### src/rtl/output_buffer_pkg.sv
// output_buffer_pkg: shared sizes and drain FSM states for the output buffer
package output_buffer_pkg;
  localparam int DEPTH = 16;
  localparam int ADDR_W = 4;
  localparam int CNT_W = 5;
  typedef enum logic [1:0] {IDLE, FETCH, STREAM, DONE} state_t;
endpackage

### src/rtl/ob_regfile.sv
// ob_regfile: result storage with per-entry valid bits, one write, one read, one clear port
module ob_regfile import output_buffer_pkg::*; #(
  parameter int DEPTH = output_buffer_pkg::DEPTH,
  parameter int DATA_W = 32
) (
  input  logic              clk,
  input  logic              rst,
  input  logic              wr_en,
  input  logic [ADDR_W-1:0] wr_addr,
  input  logic [DATA_W-1:0] wr_data,
  input  logic [ADDR_W-1:0] rd_addr,
  output logic [DATA_W-1:0] rd_data,
  output logic              rd_valid,
  input  logic              clr_en,
  input  logic [ADDR_W-1:0] clr_addr,
  output logic [DEPTH-1:0]  valid_nxt,
  output logic              overwrite
);
  logic [DATA_W-1:0] mem_q [DEPTH];
  logic [DEPTH-1:0] valid_q, valid_d;
  assign rd_data = mem_q[rd_addr];
  assign rd_valid = valid_q[rd_addr];
  assign valid_nxt = valid_d;
  // a write landing on an entry being fetched out this cycle is a refill, not an overwrite
  assign overwrite = wr_en && valid_q[wr_addr] && !(clr_en && clr_addr == wr_addr);
  // next valid vector: fetch clears, write sets and wins on the same entry
  always_comb begin
    valid_d = valid_q;
    if (clr_en) valid_d[clr_addr] = 1'b0;
    if (wr_en) valid_d[wr_addr] = 1'b1;
  end
  // valid bits are reset, data is not
  always_ff @(posedge clk or posedge rst) begin
    if (rst) valid_q <= '0;
    else valid_q <= valid_d;
  end
  // data storage
  always_ff @(posedge clk) begin
    if (wr_en) mem_q[wr_addr] <= wr_data;
  end
endmodule

### src/rtl/output_buffer.sv
// output_buffer: stores accumulator results and streams a wrapped range out over valid/ready
module output_buffer import output_buffer_pkg::*; #(
  parameter int DEPTH = output_buffer_pkg::DEPTH,
  parameter int DATA_W = 32
) (
  input  logic              clk,
  input  logic              rst,
  input  logic              wr_en,
  input  logic [ADDR_W-1:0] wr_addr,
  input  logic [DATA_W-1:0] wr_data,
  input  logic              drain_start,
  input  logic [ADDR_W-1:0] drain_base,
  input  logic [CNT_W-1:0]  drain_count,
  output logic              out_valid,
  input  logic              out_ready,
  output logic [DATA_W-1:0] out_data,
  output logic [ADDR_W-1:0] out_addr,
  output logic              busy,
  output logic              drain_done,
  output logic [CNT_W-1:0]  fill_count,
  output logic              err
);
  state_t state_q, state_d;
  logic [ADDR_W-1:0] ptr_q, ptr_d, out_addr_q, out_addr_d, rd_addr;
  logic [CNT_W-1:0] rem_q, rem_d, fill_q, fill_d;
  logic [DATA_W-1:0] out_data_q, out_data_d, rd_data;
  logic out_valid_q, out_valid_d, err_q, err_d, clr_en, rd_valid, overwrite;
  logic [DEPTH-1:0] valid_nxt;
  ob_regfile #(.DEPTH(DEPTH), .DATA_W(DATA_W)) u_rf (
    .clk(clk), .rst(rst), .wr_en(wr_en), .wr_addr(wr_addr), .wr_data(wr_data),
    .rd_addr(rd_addr), .rd_data(rd_data), .rd_valid(rd_valid),
    .clr_en(clr_en), .clr_addr(rd_addr), .valid_nxt(valid_nxt), .overwrite(overwrite)
  );
  assign out_valid = out_valid_q;
  assign out_data = out_data_q;
  assign out_addr = out_addr_q;
  assign busy = state_q != IDLE;
  assign drain_done = state_q == DONE;
  assign fill_count = fill_q;
  assign err = err_q;
  assign fill_d = CNT_W'($countones(valid_nxt));
  // drain FSM: in STREAM the read port looks one entry ahead so an accepted beat can be refilled at once
  always_comb begin
    state_d = state_q;
    ptr_d = ptr_q;
    rem_d = rem_q;
    out_valid_d = out_valid_q;
    out_data_d = out_data_q;
    out_addr_d = out_addr_q;
    clr_en = 1'b0;
    rd_addr = (state_q == STREAM) ? ptr_q + 1'b1 : ptr_q;
    err_d = err_q | overwrite | (state_q == IDLE && drain_start && drain_count == '0);
    case (state_q)
      IDLE: if (drain_start && drain_count != '0) begin
        ptr_d = drain_base;
        rem_d = drain_count;
        state_d = FETCH;
      end
      FETCH: if (rd_valid) begin
        clr_en = 1'b1;
        out_valid_d = 1'b1;
        out_data_d = rd_data;
        out_addr_d = rd_addr;
        state_d = STREAM;
      end
      STREAM: if (out_ready) begin
        rem_d = rem_q - 1'b1;
        if (rem_q == CNT_W'(1)) begin
          out_valid_d = 1'b0;
          state_d = DONE;
        end else begin
          ptr_d = rd_addr;
          clr_en = rd_valid;
          out_valid_d = rd_valid;
          out_data_d = rd_valid ? rd_data : out_data_q;
          out_addr_d = rd_valid ? rd_addr : out_addr_q;
          state_d = rd_valid ? STREAM : FETCH;
        end
      end
      default: state_d = IDLE;
    endcase
  end
  // control and output registers, all cleared by reset
  always_ff @(posedge clk or posedge rst) begin
    if (rst) begin
      state_q <= IDLE;
      ptr_q <= '0;
      rem_q <= '0;
      out_valid_q <= 1'b0;
      out_data_q <= '0;
      out_addr_q <= '0;
      fill_q <= '0;
      err_q <= 1'b0;
    end else begin
      state_q <= state_d;
      ptr_q <= ptr_d;
      rem_q <= rem_d;
      out_valid_q <= out_valid_d;
      out_data_q <= out_data_d;
      out_addr_q <= out_addr_d;
      fill_q <= fill_d;
      err_q <= err_d;
    end
  end
endmodule

### config.mk
export PLATFORM = ihp-sg13g2
export DESIGN_NAME = output_buffer
export DESIGN_NICKNAME = d
export VERILOG_FILES = /design/src/rtl/output_buffer_pkg.sv /design/src/rtl/ob_regfile.sv /design/src/rtl/output_buffer.sv
export SDC_FILE = /design/constraint.sdc
export NUM_CORES = 1
export LEC_CHECK = 0
export ABC_AREA = 0
export BUFFER_PORTS_ARGS = -buffer_cell sg13g2_buf_4
export CORE_MARGIN = 25
export CORE_UTILIZATION = 55
export CTS_CLUSTER_DIAMETER = 100
export DETAILED_ROUTE_END_ITERATION = 12
export PLACE_DENSITY = 0.84
export SLEW_MARGIN = 10
export SYNTH_ARGS = -nofsm -noshare
export SYNTH_HDL_FRONTEND = slang
export SYNTH_SLANG_ARGS = --single-unit
### constraint.sdc
create_clock -name clk -period 8.8 [get_ports clk]
set_input_delay 0.88 -clock clk [delete_from_list [all_inputs] [get_ports clk]]
set_output_delay 0.88 -clock clk [all_outputs]
set_load 0.01 [all_outputs]
==> qor.txt, run 1 <==
Root Buffer: buf_16
post-synthesis xor/xnor area fraction: 0.00546
Tap Cells: 0
via count: 27,600
row count: 85
largest area contributor in the synthesized netlist: dfrbpq_1
Fin. Hold Viols: 0
Hold Crit Class: reg2reg
Final period util: 0.421
register area share after synthesis: 0.488
vias in the first global route: 26,800
Setup Fix Bufs, Post-CTS: 0
crit-path max FO: 8
min cycle time layout: 3.71 ns
placeable core area: 105,000 sq um
# setup viols final: 0
Power Dens Cells: 157 nW/um^2
# DRC: 0
pre-CTS setup slack: 4.88 ns
top_reg_cell synth: dfrbpq_1
RSZ-0062 raised after global routing: false
Fill cells: 4,900
grt total ovfl: 0
Area contributors post-synth: dfrbpq_1 (49%), mux2_1 (17%), o21ai_1 (6.5%), a21oi_1 (4.5%), buf_1 (4.4%)
initial core utilization: 0.559
placed inst area: 63,700 sq um
post-cts resize count: 0
area of the multi-input gates: 26,700 sq um
Clock transition at path regs: 0.03 ns
CTS buffer count: 90
max-fanout violation count: 1
crit path DAT: 3.91 ns
Metal3 WL: 55.7 mm
Hold Buf Count CTS: 0
vias per cell: 6.60
HPWL after DPL: 93.2 mm
H-tree depth: 4
Critical Path Start Type: flip-flop
Metal4 wire length: 9.43 mm
Compound-Gate Fraction of Synth Area: 0.118
Slew Viols, Final: 0
Global Route Usage Sum: 0.116
Synth-to-Final Area Change: 16.5%
hold path depth: 2
#FFs+latches synth: 582
n_diodes: 0
clk sinks: 582
top cell type's share of synthesized area: 0.488
f_max: 0.270 GHz
worst setup path startpoint: state_q[1]$_DFFE_PP0P_
main combinational cell family by area after synthesis: multiplexers
post-route clock skew: 0.0396 ns
commonest cells after routing, fill and taps aside: dfrbpq_1 (582), mux2_1 (553), tiehi (512), buf_1 (452), o21ai_1 (418)
Ys Warns: 1
max_cap viols: 0
hold_sp: err$_DFF_PP0_
CP max stage cell: xnor2_1
register area: 28,500 sq um
Nets: 4,225
post-synthesis mux area share: 0.175
final worst setup slack: 5.09 ns
failing checks: max-fanout violations
Req. time, crit path: 9.01 ns
Final Non-Filler Cells: 4,181
final RePlAce weighted congestion: 0.479
status: finished with violations
TritonRoute pass-1 iters: 5
initial antenna violation count: 0
PortBufs: 94
setup tns final: 0 ns
share of cells above drive strength 1: 0.0486
Die Y: 376 um
largest net degree at the start of global routing: 17
Clock Latency Late Sink: 0.37 ns
Simple-Gate Fraction of Synth Area: 0.158
CTS tree: done
Power, Total: 10.7 mW
Ports: 95
Worst R2R Start: state_q[1]$_DFFE_PP0P_
placed instance count: 4,083
Crit. End Element: flip-flop
clk buf depth: 3
relative slew slack: 0.507
Yosys cell types: 38
post-route cell area: 68,100 sq um
critical path type: reg2reg
Leak: 2740 nW
die area: 141,000 sq um
Worst-Margin Slew: 1.24 ns
Die Width: 376 um
first-pass GRT wire length: 196 mm
crit-path cells: nor2b_2 -> buf_1 -> buf_1 -> xnor2_1 -> a22oi_1 -> a221oi_1 -> or4_1 -> and2_1 -> buf_1 -> a221oi_1 -> xnor2_1 -> o21ai_1 -> a22oi_1 -> o21ai_1 -> and4_1 -> o21ai_1 -> a22oi_1 -> mux2_1
Initial DRC Count: 2,200
wire per inst: 30.8 um
worst stage delay on the critical path: 0.33 ns
R2R depth: 18
Cell Area, Synth: 58,400 sq um
antenna-violating nets left: 0
VDD IR-drop max: 0.00588 V
most common cell after layout, fill and taps aside: dfrbpq_1
final wirelength: 129 mm
wl on Metal2: 63.4 mm
post-synthesis cell count: 3,412
average size of a mapped cell: 17.1 sq um
[layer usage]
metal   vias up  global-route usage  share of wire
Metal3     1445               0.180           0.43
Metal4       51             0.00845          0.073
Metal2    12700               0.285           0.49
Metal5        -            0.000622         0.0030
Metal1    13400                   -              -
[synthesized netlist by cell type (21+ instances only)]
| cell type | number |
|---|---|
| a21oi_1 | 290 |
| and2_1 | 141 |
| buf_1 | 352 |
| dfrbpq_1 | 582 |
| inv_1 | 21 |
| mux2_1 | 553 |
| nand2_1 | 288 |
| nand3_1 | 144 |
| nand4_1 | 34 |
| nor2_1 | 172 |
| nor3_1 | 268 |
| o21ai_1 | 418 |
[cell type report]
class	count	area share
Multi-Input combinational cell	2422	0.392
Tie cell	512	0.0546
Clock buffer	97	0.0646
Inverter	21	0.00168
Sequential cell	582	0.419
Timing Repair Buffer	546	0.0682
Clock inverter	1	0.000107
[cell families after synthesis]
logic type	after synthesis
other	1
XOR/XNOR	22
flip-flops	582
buffers and inverters	407
AND/OR/NAND/NOR	1096
AO/OA/AOI/OAI	746
multiplexers	558
[through the flow]
stage | hold slack [ns] | util
floorplan | 0.280 | -
global route | 0.318 | 0.651
CTS | 0.312 | 0.651
finish | 0.311 | 0.651
global placement | 0.303 | 0.609
detailed placement | 0.302 | 0.609
[report_power, final]
group	internal (mW)	switching, mW
registers	4.51	0.322
logic	1.43	2.02
clock network	1.60	0.819
[final timing paths]
kind / to / slack (ns)
hold reg to reg: err$_DFF_PP0_ / 0.31
setup / recovery: fill_count[3]$_DFF_PP0_ / 5.09
max in group asynchronous: out_data[16]$_DFFE_PP0P_ / 6.82
hold / removal: err$_DFF_PP0_ / 0.31
min in group asynchronous: rem_q[3]$_DFFE_PP0P_ / 0.88
setup reg to reg: fill_count[3]$_DFF_PP0_ / 5.09
[registers in the layout, summed over array words and instances, names as in the netlist]
name / flops
fill_count: 5
u_rf.valid_q: 16
out_data: 32
err: 1
out_addr: 4
state_q: 2
ptr_q: 4
out_valid: 1
u_rf.mem_q: 512
rem_q: 5
[critical path: cells and delay by family (launching register included)]
family          cells  cell delay [ns]
compound gates      8             1.20
xor+xnor            2             0.50
buf+inv             3             0.61
flops               1             0.26
mux                 1             0.20
simple gates        4             0.83
Note: power is estimated with default switching activity, not from simulation.
==> run 2: changes to the inputs <==
--- a/config.mk
+++ b/config.mk
@@ -11,7 +11,7 @@
 export CORE_UTILIZATION = 55
 export CTS_CLUSTER_DIAMETER = 100
 export DETAILED_ROUTE_END_ITERATION = 12
-export PLACE_DENSITY = 0.84
+export PLACE_DENSITY = 0.87
 export SLEW_MARGIN = 10
 export SYNTH_ARGS = -nofsm -noshare
 export SYNTH_HDL_FRONTEND = slang
==> constraint.sdc (replaced) <==
create_clock -name clk -period 3.4 [get_ports clk]
set_input_delay 0.34 -clock clk [delete_from_list [all_inputs] [get_ports clk]]
set_output_delay 0.34 -clock clk [all_outputs]
set_load 0.01 [all_outputs]
==> run 2 against run 1 <==
Sequential cell count unchanged. Final cell count up 0.60%. Critical path depth down 1. Clock power rose to 2.6 times the previous value. Critical endpoint unchanged. Core utilization up 0.18 points. Final area up 0.28%. Global-route usage about the same. Largest power group unchanged. Sequential share of layout area down 0.12 points. Worst setup slack worse by 4.9 ns. Maximum frequency up 14%. First-iteration DRC count up 6.5%. Register-to-register slack worse by 4.9 ns. The run still ends with max-fanout violations unresolved.
==> qor.txt, run 2 (synthesis results as in run 1) <==
status: finished with violations
failing checks: max-fanout violations
H-tree depth: 4 (unchanged)
Hold Buf Count CTS: 0 (unchanged)
sequential power share: 0.450 (about the same)
CTS buffer count: 90 (unchanged)
antenna-violating nets left: 0 (unchanged)
# setup viols final: 0 (unchanged)
min cycle time layout: 3.26 ns (-0.450 ns)
Hold Crit Class: in2reg
Metal4 wire length: 10.8 mm (+15%)
most common cell after layout, fill and taps aside: dfrbpq_1
initial antenna violation count: 0 (unchanged)
placeable core area: 105,000 sq um (unchanged)
post-route cell area: 68,300 sq um (+0.28%)
Power Dens Cells: 406 nW/um^2 (+160%)
Die Width: 376 um (unchanged)
Metal3 WL: 54.7 mm (-1.8%)
clk buf depth: 3 (unchanged)
Req. time, crit path: 3.62 ns (-5.39 ns)
f_max: 0.307 GHz (+14%)
n_diodes: 0 (unchanged)
Clk pwr share: 0.225 (about the same)
area of the multi-input gates: 26,700 sq um (about the same)
VDD IR-drop max: 0.00971 V (+65%)
wire per inst: 30.7 um (-0.31%)
post-route clock skew: 0.0104 ns (-0.0292 ns)
# DRC: 0 (unchanged)
Fin. Hold Viols: 0 (unchanged)
vias in the first global route: 26,800 (+0.048%)
switch share: 0.296 (about the same)
max-fanout violation count: 1 (unchanged)
Crit. End Element: flip-flop
Final Non-Filler Cells: 4,206 (+0.60%)
critical path type: reg2reg
initial core utilization: 0.559 (unchanged)
Worst-Margin Slew: 0.519 ns (-0.717 ns)
Global Route Usage Sum: 0.116 (-0.000132)
Final period util: 0.958 (+0.537)
max_cap viols: 0 (unchanged)
Nets: 4,250 (+0.59%)
final wirelength: 129 mm (+0.28%)
TritonRoute pass-1 iters: 5 (unchanged)
Leak: 2750 nW (+0.27%)
placed inst area: 63,800 sq um (+0.22%)
CTS tree: done
Largest Register: u_rf.mem_q
final RePlAce weighted congestion: 0.512 (+6.8%)
Ports: 95 (unchanged)
vias per cell: 6.66 (+0.86%)
wl on Metal2: 63.6 mm (+0.38%)
Die Y: 376 um (unchanged)
first-pass GRT wire length: 196 mm (about the same)
placed instance count: 4,102 (+0.47%)
row count: 85 (unchanged)
via count: 28,000 (+1.5%)
clk sinks: 582 (unchanged)
commonest cells after routing, fill and taps aside: dfrbpq_1 (582), mux2_1 (552), tiehi (512), buf_1 (474), o21ai_1 (418)
Comb power frac: 0.325 (+0.003)
relative slew slack: 0.793 (+0.286)
Slew Viols, Final: 0 (unchanged)
Synth-to-Final Area Change: 16.9%
grt total ovfl: 0 (unchanged)
Clock transition at path regs: 0.03 ns (about the same)
Fill cells: 4,793 (-2.2%)
crit path DAT: 3.48 ns (-0.43 ns)
NetSw: 8.21 mW (+160%)
die area: 141,000 sq um (unchanged)
PortBufs: 94 (unchanged)
crit-path max FO: 8 (unchanged)
Initial DRC Count: 2,343 (+6.5%)
Root Buffer: buf_16
Critical Path Start Type: flip-flop
HPWL after DPL: 93.2 mm (about the same)
Power Internal: 19.5 mW (+160%)
share of cells above drive strength 1: 0.0492 (+0.000662)
top layer in use: Metal5
largest net degree at the start of global routing: 17 (unchanged)
WHS: 0.200 ns (-0.110 ns)
register area: 28,500 sq um (unchanged)
Clock Latency Late Sink: 0.34 ns (-0.03 ns)
Tap Cells: 0 (unchanged)
flip-flop count of the largest register after layout: 512 (unchanged)
==> run 2: cell types whose count changed in the layout (fill, tap and decap cells not counted) <==
cell    before  now
mux2_1     553  552
mux2_2       0    1
buf_1      452  474
buf_2        0    3
==> run 2: worst paths after layout <==
kind	from	cells past startpoint	to	slack, ns
setup / recovery	ptr_q[0]$_DFFE_PP0P_	17	fill_count[3]$_DFF_PP0_	0.14
hold / removal	wr_data[6]	2	u_rf.mem_q[15][6]$_DFFE_PP_	0.20
setup reg to reg	ptr_q[0]$_DFFE_PP0P_	17	fill_count[3]$_DFF_PP0_	0.14
hold reg to reg	u_rf.mem_q[3][5]$_DFFE_PP_	1	u_rf.mem_q[3][5]$_DFFE_PP_	0.31
max in group asynchronous	rst	5	out_data[11]$_DFFE_PP0P_	2.12
min in group asynchronous	rst	2	fill_count[4]$_DFF_PP0_	0.37
==> run 2: metal layers <==
layer / track usage / vias up
Metal1: - / 13500
Metal2: 0.292 / 12900
Metal3: 0.174 / 1577
Metal4: 0.00848 / 30
Metal5: 0.0000718 / -
==> run 2: cell type report <==
cell class                      count  share of cell area
Inverter                           21             0.00167
Tie cell                          512              0.0544
Multi-Input combinational cell   2422               0.391
Timing Repair Buffer              571              0.0707
Sequential cell                   582               0.417
Clock inverter                      1            0.000106
Clock buffer                       97              0.0644
==> run 2: repair_timing <==
item,CTS,global route
setup endpoints to repair,0,3
resized for setup,0,1
setup buffers,0,6
==> run 2: per-stage QoR <==
step	setup WS, ns	util	total power [mW]	TNS [ns]
finish	0.143	0.653	27.8	0
global placement	0.215	0.611	20.9	0
CTS	0.161	0.653	27.6	0
detailed placement	0.187	0.611	21.2	0
floorplan	0.629	-	19.0	0
global route	-0.0121	0.653	29.0	-0.0121
==> run 2: critical path: stages, from the launching register on <==
cell and delay (ns):
dfrbpq_1 0.20, buf_1 0.15, nand2_1 0.15, o21ai_1 0.24, a21o_2 0.20, a21oi_1 0.04
or4_1 0.27, buf_1 0.18, a221oi_1 0.28, a221oi_1 0.11, xnor2_1 0.18, xor2_1 0.16
xnor2_1 0.20, a21o_2 0.18, and4_1 0.17, o21ai_1 0.07, a22oi_1 0.17, mux2_1 0.20
==> run 2: power groups by stage <==
stage | logic, mW | registers (mW) | clock network, mW
finish | 9.01 | 12.5 | 6.25
global placement | 8.45 | 12.5 | 0
global route | 9.85 | 12.6 | 6.48
CTS | 8.85 | 12.5 | 6.24
detailed placement | 8.71 | 12.5 | 0
floorplan | 6.74 | 12.3 | 0
==> run 3: changes to the inputs <==
--- a/config.mk
+++ b/config.mk
@@ -7,7 +7,6 @@
 export LEC_CHECK = 0
 export ABC_AREA = 0
 export BUFFER_PORTS_ARGS = -buffer_cell sg13g2_buf_4
-export CORE_MARGIN = 25
 export CORE_UTILIZATION = 55
 export CTS_CLUSTER_DIAMETER = 100
 export DETAILED_ROUTE_END_ITERATION = 12
@@ -16,3 +15,4 @@
 export SYNTH_ARGS = -nofsm -noshare
 export SYNTH_HDL_FRONTEND = slang
 export SYNTH_SLANG_ARGS = --single-unit
+export TNS_END_PERCENT = 1
==> run 3 against run 2 <==
The run still ends with max-fanout violations unresolved. Clock power barely moved. Hold slack got worse by 0.0017 ns. Maximum frequency rose by 1.8%. Via count fell by 1.1%. Non-clock buffer count rose by 6. Clock-buffer cell count did not move. Sequential cell count did not move. Clock skew rose by 0.014 ns. Die area fell by 7.8%. First-iteration DRC count fell by 3.7%. Final area barely moved. Total power rose by 0.19%. Critical path type unchanged.
==> qor.txt, run 3 (synthesis results as in run 1) <==
Clock transition at path regs: 0.03 ns (about the same)
largest net degree at the start of global routing: 17 (unchanged)
post-route clock skew: 0.0241 ns (+0.0137 ns)
row count: 85 (unchanged)
Hold Buf Count CTS: 0 (unchanged)
min cycle time layout: 3.20 ns (-0.0562 ns)
pre-CTS setup slack: 0.0863 ns (-0.100 ns)
vias per cell: 6.58 (-1.2%)
die area: 130,000 sq um (-7.8%)
final wirelength: 126 mm (-2.7%)
Synth-to-Final Area Change: 16.9% (about the same)
Crit. End Element: flip-flop
Worst-Margin Slew: 0.831 ns (+0.311 ns)
share of cells above drive strength 1: 0.0499 (+0.000642)
first-pass GRT wire length: 193 mm (-1.3%)
Global Route Usage Sum: 0.123 (+0.00790)
most common cell after layout, fill and taps aside: dfrbpq_1
placed instance count: 4,105 (+0.073%)
placed inst area: 63,900 sq um (about the same)
max_cap viols: 0 (unchanged)
Ports: 95 (unchanged)
antenna-violating nets left: 0 (unchanged)
# DRC: 0 (unchanged)
HPWL after DPL: 91.6 mm (-1.7%)
max-fanout violation count: 1 (unchanged)
Initial DRC Count: 2,257 (-3.7%)
post-route cell area: 68,300 sq um (about the same)
wire per inst: 29.9 um (-2.8%)
Power Dens Cells: 407 nW/um^2 (+0.11%)
Leak: 2740 nW (-0.18%)
Slew Viols, Final: 0 (unchanged)
grt total ovfl: 0 (unchanged)
CTS buffer count: 90 (unchanged)
flip-flop count of the largest register after layout: 512 (unchanged)
initial core utilization: 0.559 (unchanged)
initial antenna violation count: 0 (unchanged)
# setup viols final: 0 (unchanged)
vias in the first global route: 26,800 (-0.037%)
WHS: 0.199 ns (-0.00168 ns)
Power, Total: 27.8 mW (+0.19%)
n_diodes: 0 (unchanged)
VDD IR-drop max: 0.0183 V (+89%)
failing checks: max-fanout violations
Nets: 4,256 (+0.14%)
Root Buffer: buf_16
Clock Latency Late Sink: 0.35 ns (about the same)
final RePlAce weighted congestion: 0.501 (-2.1%)
CTS tree: done
via count: 27,700 (-1.1%)
H-tree depth: 4 (unchanged)
Fin. Hold Viols: 0 (unchanged)
PortBufs: 94 (unchanged)
critical path type: reg2reg
Die Width: 361 um (-4.0%)
Final Non-Filler Cells: 4,212 (+0.14%)
Critical Path Start Type: flip-flop
final worst setup slack: 0.199 ns (+0.0562 ns)
commonest cells after routing, fill and taps aside: dfrbpq_1 (582), mux2_1 (553), tiehi (512), buf_1 (477), o21ai_1 (418)
crit path DAT: 3.42 ns (-0.06 ns)
status: finished with violations
crit-path max FO: 8 (unchanged)
clk buf depth: 3 (unchanged)
Largest Register: u_rf.mem_q
f_max: 0.312 GHz (+1.8%)
relative slew slack: 0.669 (-0.124)
Die Y: 361 um (-4.0%)
placeable core area: 105,000 sq um (unchanged)
Tap Cells: 0 (unchanged)
Hold Crit Class: in2reg
Req. time, crit path: 3.62 ns (about the same)
clk sinks: 582 (unchanged)
TritonRoute pass-1 iters: 5 (unchanged)
Final period util: 0.941 (-0.0165)
[run 3: final timing paths]
kind                                          from                     endpoint  slack (ns)  cells after the start
min in group asynchronous                      rst      out_data[8]$_DFFE_PP0P_        0.67                      3
max                         state_q[1]$_DFFE_PP0P_      fill_count[3]$_DFF_PP0_        0.20                     19
max in group asynchronous                      rst     out_data[24]$_DFFE_PP0P_        2.34                      4
min reg2reg                out_addr[3]$_DFFE_PP0P_      out_addr[3]$_DFFE_PP0P_        0.30                      2
max reg2reg                 state_q[1]$_DFFE_PP0P_      fill_count[3]$_DFF_PP0_        0.20                     19
min                                    wr_data[12]  u_rf.mem_q[1][12]$_DFFE_PP_        0.20                      2
[run 3: per-layer routing]
| metal | vias up | track usage | routed length [um] |
|---|---|---|---|
| Metal4 | 13 | 0.00616 | 9000 |
| Metal3 | 1446 | 0.192 | 54700 |
| Metal2 | 12800 | 0.308 | 62000 |
| Metal5 | - | 0 | 68 |
| Metal1 | 13500 | - | - |
[run 3: cell type report]
cell class	instances	area (sq um)
Fill cell	4824	36200
Sequential cell	582	28500
Multi-Input combinational cell	2422	26700
Tie cell	512	3720
Clock inverter	1	7.26
Clock buffer	97	4400
Inverter	21	114
Timing Repair Buffer	577	4880
[run 3: worst max-delay path, stage by stage (launching register included)]
cell and delay (ns):
dfrbpq_1 0.25, nor2b_2 0.24, xnor2_1 0.12, buf_2 0.12, buf_1 0.09, a22oi_1 0.08
a21oi_1 0.08, or4_1 0.25, buf_2 0.14, buf_1 0.13, a21oi_2 0.13, xor2_1 0.15
xnor2_1 0.19, o21ai_1 0.13, and4_1 0.14, o21ai_1 0.17, and4_1 0.21, o21ai_1 0.08
a22oi_1 0.19, mux2_1 0.21
[run 3: what timing repair did]
action / in CTS / in global routing
setup buffers: 0 / 9
setup endpoints to repair: 0 / 4
gates resized for setup: 0 / 3
[run 3: per-stage QoR]
stage	utilization	setup TNS, ns
2_1_floorplan	-	0
3_3_place_gp	0.611	0
3_5_place_dp	0.611	0
4_1_cts	0.653	0
5_1_grt	0.654	-0.0216
6_report	0.654	0
[run 3: power breakdown]
part | switching [mW] | total [mW] | internal (mW)
clock | 2.10 | 6.25 | 4.14
combinational | 5.28 | 9.06 | 3.78
sequential | 0.821 | 12.5 | 11.7
total | 8.21 | 27.8 | 19.6
